[src/rtl/regfile_write_queue_if.sv]
// Request-side and issue-side signals of the register-file write queue.
// The master drives requests and hold; the slave (the queue) drives ready and the issued strobe.
interface regfile_write_queue_if #(
    parameter int DEPTH  = 4,
    parameter int ADDR_W = 3,
    parameter int DATA_W = 32
);
    localparam int CNT_W = $clog2(DEPTH + 1);

    logic              in_valid;
    logic              in_ready;
    logic [ADDR_W-1:0] in_addr;
    logic [DATA_W-1:0] in_data;
    logic              hold;
    logic              wr_en;
    logic [ADDR_W-1:0] wr_addr;
    logic [DATA_W-1:0] wr_data;
    logic [CNT_W-1:0]  count;

    modport master (
        output in_valid, in_addr, in_data, hold,
        input  in_ready, wr_en, wr_addr, wr_data, count
    );

    modport slave (
        input  in_valid, in_addr, in_data, hold,
        output in_ready, wr_en, wr_addr, wr_data, count
    );
endinterface

[src/rtl/regfile_write_queue.sv]
// Write-request FIFO feeding the register-file 3:8 write decoder.
// Each accepted request becomes exactly one registered wr_en strobe, in strict FIFO order.
module regfile_write_queue #(
    parameter int DEPTH  = 4,
    parameter int ADDR_W = 3,
    parameter int DATA_W = 32
) (
    input  logic               clk,
    input  logic               reset,
    regfile_write_queue_if.slave bus
);
    localparam int PTR_W = $clog2(DEPTH);
    localparam int CNT_W = $clog2(DEPTH + 1);
    localparam int ENT_W = ADDR_W + DATA_W;

    logic [ENT_W-1:0]  mem_q [DEPTH];
    logic [PTR_W-1:0]  rd_ptr_q, rd_ptr_d;
    logic [PTR_W-1:0]  wr_ptr_q, wr_ptr_d;
    logic [CNT_W-1:0]  count_q, count_d;
    logic              wr_en_q, wr_en_d;
    logic [ADDR_W-1:0] wr_addr_q, wr_addr_d;
    logic [DATA_W-1:0] wr_data_q, wr_data_d;

    logic              ready;
    logic              push;
    logic              pop;
    logic [ADDR_W-1:0] head_addr;
    logic [DATA_W-1:0] head_data;

    // Ready depends only on the registered count, so a full queue refuses a push even on a pop edge.
    assign ready = (count_q < CNT_W'(DEPTH)) && !reset;
    assign push  = bus.in_valid && ready;
    assign pop   = (count_q != '0) && !bus.hold;

    assign {head_addr, head_data} = mem_q[rd_ptr_q];

    always_comb begin
        rd_ptr_d  = rd_ptr_q;
        wr_ptr_d  = wr_ptr_q;
        count_d   = count_q;
        wr_en_d   = 1'b0;
        wr_addr_d = wr_addr_q;
        wr_data_d = wr_data_q;

        if (push) begin
            wr_ptr_d = wr_ptr_q + PTR_W'(1);
        end

        if (pop) begin
            rd_ptr_d  = rd_ptr_q + PTR_W'(1);
            wr_en_d   = 1'b1;
            wr_addr_d = head_addr;
            wr_data_d = head_data;
        end

        case ({push, pop})
            2'b10:   count_d = count_q + CNT_W'(1);
            2'b01:   count_d = count_q - CNT_W'(1);
            default: count_d = count_q;
        endcase
    end

    always_ff @(posedge clk or posedge reset) begin
        if (reset) begin
            rd_ptr_q  <= '0;
            wr_ptr_q  <= '0;
            count_q   <= '0;
            wr_en_q   <= 1'b0;
            wr_addr_q <= '0;
            wr_data_q <= '0;
        end else begin
            rd_ptr_q  <= rd_ptr_d;
            wr_ptr_q  <= wr_ptr_d;
            count_q   <= count_d;
            wr_en_q   <= wr_en_d;
            wr_addr_q <= wr_addr_d;
            wr_data_q <= wr_data_d;
        end
    end

    // Storage is never reset; count and pointers alone decide what is valid.
    always_ff @(posedge clk) begin
        if (push) begin
            mem_q[wr_ptr_q] <= {bus.in_addr, bus.in_data};
        end
    end

    assign bus.in_ready = ready;
    assign bus.wr_en    = wr_en_q;
    assign bus.wr_addr  = wr_addr_q;
    assign bus.wr_data  = wr_data_q;
    assign bus.count    = count_q;
endmodule

[src/flat_wrapper.sv]
// flat-port wrapper written by rule: the top's interface ports become plain ports
module regfile_write_queue_flat 
#(
    parameter int DEPTH  = 4,
    parameter int ADDR_W = 3,
    parameter int DATA_W = 32
)
  (clk, reset, bus_in_valid, bus_in_addr, bus_in_data, bus_hold, bus_in_ready, bus_wr_en, bus_wr_addr, bus_wr_data, bus_count);
  regfile_write_queue_if #(.DEPTH(DEPTH), .ADDR_W(ADDR_W), .DATA_W(DATA_W)) bus_i ();
  input  logic clk;
  input  logic reset;
  input wire logic [$bits(bus_i.in_valid)-1:0] bus_in_valid;
  input wire logic [$bits(bus_i.in_addr)-1:0] bus_in_addr;
  input wire logic [$bits(bus_i.in_data)-1:0] bus_in_data;
  input wire logic [$bits(bus_i.hold)-1:0] bus_hold;
  output wire logic [$bits(bus_i.in_ready)-1:0] bus_in_ready;
  output wire logic [$bits(bus_i.wr_en)-1:0] bus_wr_en;
  output wire logic [$bits(bus_i.wr_addr)-1:0] bus_wr_addr;
  output wire logic [$bits(bus_i.wr_data)-1:0] bus_wr_data;
  output wire logic [$bits(bus_i.count)-1:0] bus_count;
  assign bus_i.in_valid = bus_in_valid;
  assign bus_i.in_addr = bus_in_addr;
  assign bus_i.in_data = bus_in_data;
  assign bus_i.hold = bus_hold;
  assign bus_in_ready = bus_i.in_ready;
  assign bus_wr_en = bus_i.wr_en;
  assign bus_wr_addr = bus_i.wr_addr;
  assign bus_wr_data = bus_i.wr_data;
  assign bus_count = bus_i.count;
  regfile_write_queue #(.DEPTH(DEPTH), .ADDR_W(ADDR_W), .DATA_W(DATA_W)) u_core (.clk(clk), .reset(reset), .bus(bus_i));
endmodule
[config.mk]
export PLATFORM = ihp-sg13g2
export DESIGN_NAME = regfile_write_queue_flat
export DESIGN_NICKNAME = d
export VERILOG_FILES = /design/src/rtl/regfile_write_queue_if.sv /design/src/rtl/regfile_write_queue.sv /design/src/flat_wrapper.sv
export SDC_FILE = /design/constraint.sdc
export NUM_CORES = 1
export LEC_CHECK = 0
export ABC_AREA = 1
export BUFFER_PORTS_ARGS = -buffer_cell sg13g2_buf_2
export CAP_MARGIN = 40
export CORE_MARGIN = 35
export CORE_UTILIZATION = 53
export CTS_CLUSTER_SIZE = 6
export DETAILED_ROUTE_END_ITERATION = 8
export PLACE_DENSITY_LB_ADDON = 0.2
export SYNTH_ARGS = -nofsm -noshare
export SYNTH_HDL_FRONTEND = slang
export SYNTH_SLANG_ARGS = --single-unit
export TNS_END_PERCENT = 50
[constraint.sdc]
create_clock -name clk -period 1.1 [get_ports clk]
set_clock_uncertainty 0.15 [all_clocks]
set_input_delay 0 -clock clk [delete_from_list [all_inputs] [get_ports clk]]
set_output_delay 0 -clock clk [all_outputs]
set_load 0.1 [all_outputs]
==> results_dict.tcl, run 1 <==
set metrics [dict create \
    status "finished with violations" \
    violations "max-fanout violations, negative setup slack" \
    antenna_found_initial 0 \
    well_tap_count 0 \
    place_inst 1199 \
    cts.sinks 183 \
    area_delta_synth_final_pct 37.54 \
    finalNonFillerCells 1317 \
    grt_util_metal2_pct 16.15 \
    seq_power_share_pct 47.2 \
    post-route-util_pct 74.75 \
    path_class "reg2reg" \
    cts_tree "built" \
    pin_count 79 \
    cts.htree.levels 5 \
    finalCritPeriodShare_pct 106.1 \
    maxCapViolCount 0 \
    io_buffers 78 \
    vdd_ir_drop_max_v 0.02035 \
    overflow 0 \
    max-clock-path-buffers 3 \
    fanout_violations 1 \
    hpwl_mm 20.77 \
    rsz0062_at_grt "true" \
    remaining_drc_errors 0 \
    ys_top_cells_by_area "dfrbpq_1 (58%), o21ai_1 (12%), nand2_1 (8.6%)" \
    route.vias.total 6897 \
    fin_setup_tns_ns -2.736 \
    power_density_nw_per_um2 1442 \
    multiInputGateArea_sq_um 4855 \
    gp_congestion 0.5002 \
    clk_latency_ns 0.37 \
    critPathArrivalTime_ns 1.25 \
    clockPowerShare_pct 21.1 \
    yosysTopAreaCellShare_pct 58.20 \
    setup_viol 106 \
    syn_area_sq_um 15400 \
    leakage_nw 637.2 \
    r2r_slack_ns -0.07 \
    clk_pin_slew_ns 0.03 \
    switching_share_pct 30.53 \
    grt_pass1_wl_mm 45.14 \
    synth_cell_types 18 \
    hp-class "in2reg" \
    grt_use_total_pct 6.533 \
    first_global_vias 7145 \
    final-hold-violation-count 0 \
    metal4_usage_pct 0 \
    initial_utilization_pct 54.35 \
    detail-route-antenna-nets 0 \
    path_max_fanout 8 \
    nets 1349 \
    fill_cells 1192 \
    grt_max_degree 17 \
    finalWorstSetupSlack_ns -0.06706 \
    p_comb_share_pct 31.7 \
    wl_per_cell_microns 22.49 \
    slew_violations 0 \
    synth_common_cells "o21ai_1 (210), dfrbpq_1 (183), nand2_1 (183)" \
    cp_slowest_cell "dfrbpq_2" \
    busiest_layer "Metal2" \
    first_iter_violations 288 \
    die_w_microns 240.5 \
    vias_per_cell 5.237 \
    slew_headroom_pct 90.67 \
    layout-drive-gt1-share_pct 21.34 \
    period_needed_ns 1.167 \
    worstSetupStartpointType "flop" \
    power.switching_mw 9.324 \
    ys_ff_latch 183 \
    worst_pin_slew_ns 0.2340 \
    num_rows 44 \
    crit_path_end_kind "flop" \
    max_freq_mhz 856.9 \
    metal3_usage_pct 10.54 \
    ys_seq_area_share_pct 58.20 \
    hold_ws_ns 0.09698 \
    core-area_sq_um 28340 \
    p_int_mw 21.21 \
    worstPathRequired_ns 1.18 \
    cts_root_buf "buf_8" \
    synth_most_common_cell "o21ai_1" \
    avgSynthCellArea_sq_um 16.76 \
    synth_ff_type "dfrbpq_1" \
    drt-pass1-iter-count 4 \
    die_area_sq_um 57830 \
    path_cells "nor2_2 -> nand2_2 -> inv_4 -> nand3_1 -> buf_4 -> buf_8 -> o21ai_1" \
    diodes 0 \
    cp_slowest_stage_delay_ns 0.19 \
    yosys_warnings 1 \
    yosysTopAreaCell "dfrbpq_1" \
    numCtsBuffers 49 \
    die_y_microns 240.5 \
    drt_wl_total_mm 29.62 \
    synthesis.instances 919 \
    layout.area.seq_sq_um 8969 \
]
[worst paths after layout]
path / start / end / depth (start not counted)
min: bus_in_data[1] / u_core.mem_q[2][1] / 4
max reg2reg: u_core.bus.count[2] / u_core.mem_q[2][15] / 7
min reg2reg: u_core.mem_q[3][11] / u_core.mem_q[3][11] / 2
max in group asynchronous: reset / u_core.bus.wr_data[0] / 5
max: u_core.bus.count[2] / u_core.mem_q[2][15] / 7
min in group asynchronous: reset / u_core.wr_ptr_q[1] / 4
[layout by cell type, fill, tap and decap left out, drive strengths merged]
cell	n
tiehi	140
inv	123
dfrbpq	183
buf	276
a21oi	107
nor2b	1
nor2	38
o21ai	210
nand2	190
dlygate4sd3	38
nand3	8
xnor2	3
[power by group through the flow]
| stage | registers, mW | logic [mW] | clock network (mW) |
|---|---|---|---|
| floorplan | 16.6 | 4.08 | 0 |
| global placement | 14.4 | 8.37 | 0 |
| detailed placement | 14.4 | 8.50 | 0 |
| CTS | 14.4 | 8.94 | 6.48 |
| global route | 14.6 | 10.6 | 6.76 |
| finish | 14.4 | 9.68 | 6.43 |
[through the flow]
| stage | power (mW) | cell area (sq um) | setup WS (ns) |
|---|---|---|---|
| after floorplan | 20.63 | 16490 | -0.4929 |
| after global placement | 22.76 | 17400 | -0.03183 |
| after detailed placement | 22.94 | 17400 | -0.06537 |
| after CTS | 29.81 | 20110 | -0.02941 |
| after global routing | 31.97 | 21180 | -0.1638 |
| final | 30.54 | 21180 | -0.06706 |
[sequential cells by signal, indices dropped and copies added, names as in the netlist]
name and count:
u_core.mem_q 140, u_core.bus.wr_data 32, u_core.bus.count 3, u_core.bus.wr_addr 3, u_core.rd_ptr_q 2, u_core.wr_ptr_q 2, u_core.bus.wr_en 1
[cells by family after synthesis]
group / count (synthesis) / share of synthesized area, %
compound gates: 317 / 18.67
simple gates: 237 / 11.46
flops: 183 / 58.20
other cells: 1 / 0.04712
xor+xnor: 3 / 0.2827
buf+inv: 178 / 11.33
[layout make-up]
class | count | area share (%)
clock buffer | 49 | 7.100
inverter | 114 | 2.963
sequential | 183 | 42.33
clock inverter | 9 | 0.2312
multi-input combinational | 557 | 22.92
timing repair buffer | 265 | 19.66
tie | 140 | 4.796
[per-layer routing]
layer	wire length (microns)	share of wire (%)
Metal4	274	0.93
Metal2	16740	57
Metal5	40	0.14
Metal3	12570	42
[repair_timing]
action                                  CTS  global route
endpoints found under the hold margin   197             0
endpoints found under the setup margin  136           174
pin swaps                                 3            10
setup buffers                            11            12
gates resized for setup                  53           113
hold buffers                             38             0
[critical path: cells and delay by family, from the launching register on]
family | cells | cell delay (ns)
buf+inv | 3 | 0.28
flops | 1 | 0.19
compound gates | 1 | 0.11
simple gates | 3 | 0.30
(Power assumes the default switching activity.)
==> run 2, diff against run 1 <==
CORE_UTILIZATION = 55   (was 53)
SKIP_LAST_GASP = 1   (was default)
clock period = 1.5 ns   (was 1.1 ns; I/O delays follow)
==> results_dict.tcl, run 2 (synthesis results as in run 1) <==
set metrics [dict create \
    core-area_sq_um 27150 \
    max-clock-path-buffers 3 \
    wl_metal3_mm 12.55 \
    path_class "reg2reg" \
    crit_path_end_kind "flop" \
    final-hold-violation-count 0 \
    gp_congestion 0.5079 \
    vdd_ir_drop_max_v 0.02619 \
    status "finished with violations" \
    well_tap_count 0 \
    path_cells "nor2_2 -> nand2_2 -> inv_4 -> nand3_1 -> buf_1 -> buf_1 -> buf_1 -> o21ai_1" \
    route.metal4.wl_microns 539 \
    placed_cell_area_sq_um 16920 \
    slew_headroom_pct 89.46 \
    largest_reg_flops 140 \
    finalCritPeriodShare_pct 90.05 \
    fin_area_sq_um 19110 \
    slew_violations 0 \
    clk_latency_ns 0.37 \
    io_buffers 78 \
    drt_wl_total_mm 28.18 \
    detail-route-antenna-nets 0 \
    cp_slowest_stage_delay_ns 0.19 \
    initial_utilization_pct 56.73 \
    cts_root_buf "buf_8" \
    multiInputGateArea_sq_um 4685 \
    drt-pass1-iter-count 5 \
    fin_setup_tns_ns 0 \
    first_global_vias 6913 \
    layout-drive-gt1-share_pct 12.26 \
    die_area_sq_um 56330 \
    grt_pass1_wl_mm 44.29 \
    cpMostUsedCell "buf_1" \
    wl_per_cell_microns 22.00 \
    fill_cells 1273 \
    layout.area.seq_sq_um 8967 \
    critPathLaunch "u_core.bus.count[2]" \
    antenna_found_initial 0 \
    rsz0062_at_grt "false" \
    hp-class "in2reg" \
    r2r_slack_ns 0.15 \
    hpwl_mm 21.13 \
    endpoint "u_core.mem_q[0][31]" \
    numCtsBuffers 49 \
    power_density_nw_per_um2 1114 \
    worst_pin_slew_ns 0.2644 \
    path_max_fanout 8 \
    r2r_start "u_core.bus.count[2]" \
    leakage_nw 631.8 \
    regMostFlops "u_core.mem_q" \
    reg2reg_to "u_core.mem_q[0][31]" \
    setup_viol 0 \
    period_needed_ns 1.351 \
    first_iter_violations 236 \
    cts.sinks 183 \
    overflow 0 \
    remaining_drc_errors 0 \
    die_w_microns 237.3 \
    cts_setup_buffers 0 \
    nets 1313 \
    max_freq_mhz 740.3 \
    critPathArrivalTime_ns 1.43 \
    layout_commonest_cell "o21ai_1" \
    vias_per_cell 5.265 \
    worstPathRequired_ns 1.58 \
    violations "max-fanout violations" \
    worstSetupStartpointType "flop" \
    cp_slowest_cell "dfrbpq_2" \
    fanout_violations 1 \
    route.vias.total 6745 \
    clk_pin_slew_ns 0.03 \
    cts.htree.levels 5 \
    mostFrequentLayoutCells "o21ai_1 (210), nand2_1 (183), dfrbpq_1 (182)" \
    grt_use_total_pct 6.778 \
    diodes 0 \
    reg2regPathDepth 8 \
    route.layer.metal2.wl_mm 15.08 \
    num_rows 43 \
    grt_max_degree 17 \
    cts_tree "built" \
    pin_count 79 \
    die_y_microns 237.3 \
    maxCapViolCount 0 \
    area_delta_synth_final_pct 24.07 \
]
-- run 2: changes by cell type in the layout (fill, tap and decap cells not counted), sizes merged --
| cell | delta |
|---|---|
| buf | -37 |
| dlygate4sd3 | +1 |
-- run 2: worst min path at each step --
stage / start / to / slack (ns) / cells after the start
final: bus_in_data[6] / u_core.mem_q[1][6] / 0.09 / 4
after global routing: bus_in_data[14] / u_core.mem_q[0][14] / 0.08 / 4
after CTS: bus_in_data[6] / u_core.mem_q[1][6] / 0.07 / 4
after detailed placement: bus_in_valid / u_core.wr_ptr_q[0] / 0.09 / 3
after global placement: bus_in_valid / u_core.wr_ptr_q[0] / 0.08 / 3
after floorplan: reset / bus_in_ready / -0.02 / 1
-- run 2: metrics by stage --
| step | hold WS, ns | power [mW] | worst slack, ns | util (%) | cells |
|---|---|---|---|---|---|
| 2_1_floorplan | -0.01955 | 15.10 | -0.09288 | - | 1058 |
| 3_3_place_gp | 0.08462 | 16.36 | 0.2185 | 62.26 | 1182 |
| 3_5_place_dp | 0.09255 | 16.54 | 0.1652 | 62.32 | 1184 |
| 4_1_cts | 0.06914 | 21.41 | 0.1422 | 70.38 | 1281 |
| 5_1_grt | 0.07647 | 22.35 | 0.03236 | 70.38 | 1281 |
| 6_report | 0.09394 | 21.28 | 0.1492 | 70.38 | 1281 |
-- run 2: area by class of cell --
class                   count  share of cell area, %
flip-flops and latches    183                  46.92
multi-input cells         557                  24.52
repair buffers            229                  11.84
clock buffers              49                  7.871
tie cells                 140                  5.317
inverters                 114                  3.276
clock inverters             9                 0.2564
-- run 2: timing repair --
item,4_1_cts,5_1_grt
gates resized for setup,0,0
hold buffers,39,0
hold endpoints to repair,174,0
-- run 2: metal layers --
layer,share of wire (%),vias up,global-route usage (%)
Metal1,-,3683,-
Metal2,54,2955,16.75
Metal3,45,105,10.94
Metal4,1.9,2,0
Metal5,0.025,-,0
-- run 2: worst max-delay path: cells and delay by family (launching register included) --
| kind | cells | cell delay [ns] |
|---|---|---|
| AO/OA/AOI/OAI | 1 | 0.12 |
| buffers and inverters | 4 | 0.48 |
| AND/OR/NAND/NOR | 3 | 0.27 |
| flip-flops | 1 | 0.19 |
-- run 2: where the power goes --
| group | switching [mW] | internal, mW |
|---|---|---|
| clock network | 1.53 | 3.18 |
| logic | 4.22 | 1.77 |
| registers | 0.805 | 9.77 |
| total | 6.55 | 14.7 |
==> run 3, diff against run 2 <==
--- a/constraint.sdc
+++ b/constraint.sdc
@@ -4,2 +4,2 @@
 set_output_delay 0 -clock clk [all_outputs]
-set_load 0.1 [all_outputs]
+set_load 0.05 [all_outputs]
==> results_dict.tcl, run 3 (synthesis results as in run 1) <==
set metrics [dict create \
    max-clock-path-buffers 3 \
    cts.sinks 183 \
    drt-pass1-iter-count 4 \
    rsz0062_at_grt "false" \
    slew_headroom_pct 90.32 \
    vias_per_cell 5.271 \
    power_density_nw_per_um2 1063 \
    clk_latency_ns 0.37 \
    critPathLaunch "u_core.bus.count[2]" \
    io_buffers 78 \
    cts.htree.levels 5 \
    path_max_fanout 6 \
    finalCritPeriodShare_pct 93.38 \
    route.vias.total 6757 \
    area_delta_synth_final_pct 23.96 \
    clk_pin_slew_ns 0.03 \
    r2r_slack_ns 0.1 \
    diodes 0 \
    grt_use_total_pct 6.768 \
    hpwl_mm 20.61 \
    nets 1314 \
    gp_congestion 0.5032 \
    num_rows 43 \
    grt_max_degree 17 \
    crit_path_end_kind "flop" \
    pin_count 79 \
    path_class "reg2reg" \
    core-area_sq_um 27150 \
    fanout_violations 1 \
    antenna_found_initial 0 \
    die_y_microns 237.3 \
    layout-drive-gt1-share_pct 11.86 \
    regMostFlops "u_core.mem_q" \
    largest_reg_flops 140 \
    reg2reg_to "u_core.mem_q[3][5]" \
    worst_pin_slew_ns 0.2427 \
    fin_setup_tns_ns 0 \
    critPathArrivalTime_ns 1.50 \
    max_freq_mhz 713.9 \
    remaining_drc_errors 0 \
    first_iter_violations 236 \
    detailedPlace.worstSlack_ns 0.1616 \
    worstPathRequired_ns 1.60 \
    cts_tree "built" \
    mostFrequentLayoutCells "o21ai_1 (210), nand2_1 (183), dfrbpq_1 (183)" \
    wl_per_cell_microns 21.89 \
    slew_violations 0 \
    finalWorstSetupSlack_ns 0.09929 \
    cts_root_buf "buf_8" \
    violations "max-fanout violations" \
    initial_utilization_pct 56.73 \
    maxCapViolCount 0 \
    reg2regPathDepth 7 \
    hp-class "in2reg" \
    period_needed_ns 1.401 \
    drt_wl_total_mm 28.06 \
    grt_pass1_wl_mm 44.64 \
    die_area_sq_um 56330 \
    final-hold-violation-count 0 \
    detail-route-antenna-nets 0 \
    first_global_vias 7009 \
    endpoint "u_core.mem_q[3][5]" \
    well_tap_count 0 \
    layout_commonest_cell "o21ai_1" \
    vdd_ir_drop_max_v 0.03315 \
    leakage_nw 629.5 \
    setup_viol 0 \
    worstSetupStartpointType "flop" \
    status "finished with violations" \
    numCtsBuffers 49 \
    overflow 0 \
    r2r_start "u_core.bus.count[2]" \
    die_w_microns 237.3 \
]
==> run 3: worst min path at each step <==
stage / start / endpoint / slack, ns / cells past startpoint
6_report: bus_in_addr[2] / u_core.mem_q[2][34] / 0.1 / 4
5_1_grt: bus_in_data[25] / u_core.mem_q[3][25] / 0.08 / 4
4_1_cts: bus_in_data[19] / u_core.mem_q[3][19] / 0.08 / 4
3_5_place_dp: bus_in_data[5] / u_core.mem_q[2][5] / 0.09 / 3
3_3_place_gp: bus_in_valid / u_core.wr_ptr_q[0] / 0.1 / 3
2_1_floorplan: reset / bus_in_ready / -0.08 / 1
==> run 3: metrics by stage <==
stage	power, mW	util, %	hold WS (ns)	instances	area [sq um]
finish	20.30	70.32	0.09654	1282	19090
global placement	15.36	62.17	0.09684	1182	16880
global route	21.38	70.32	0.07682	1282	19090
floorplan	14.16	-	-0.07775	1058	16410
CTS	20.37	70.24	0.07648	1279	19070
detailed placement	15.52	62.17	0.09041	1182	16880
==> run 3: cell type report <==
type	instances	area, sq um
clock buffer	49	1504
timing repair buffer	230	2248
multi-input combinational	557	4685
sequential	183	8965
clock inverter	9	48.99
fill	1297	8058
inverter	114	626.0
tie	140	1016
==> run 3: metal layers <==
metal	global-route usage, %	wire, microns	up-vias
Metal3	10.78	12410	75
Metal4	0	448	0
Metal5	0	0	-
Metal1	-	-	3695
Metal2	16.91	15200	2987
==> run 3: timing repair <==
action | in CTS | in global routing
resized for setup | 0 | 1
setup endpoints to repair | 0 | 1
setup buffers | 0 | 3
hold endpoints to repair | 169 | 0
hold buffers | 39 | 0
==> run 3: power breakdown <==
part           total (mW)  switching, mW  internal [mW]
Clock                4.74           1.56           3.18
Sequential           10.5          0.772           9.77
Combinational        5.02           3.29           1.72
Total                20.3           5.63           14.7
==> run 3: critical path, cell delays in order (launching register included) <==
cell and delay (ns):
dfrbpq_1 0.19, nor2_2 0.08, nand2_2 0.09, inv_4 0.05
nand3_1 0.10, buf_2 0.14, o21ai_1 0.10, dlygate4sd3_1 0.39
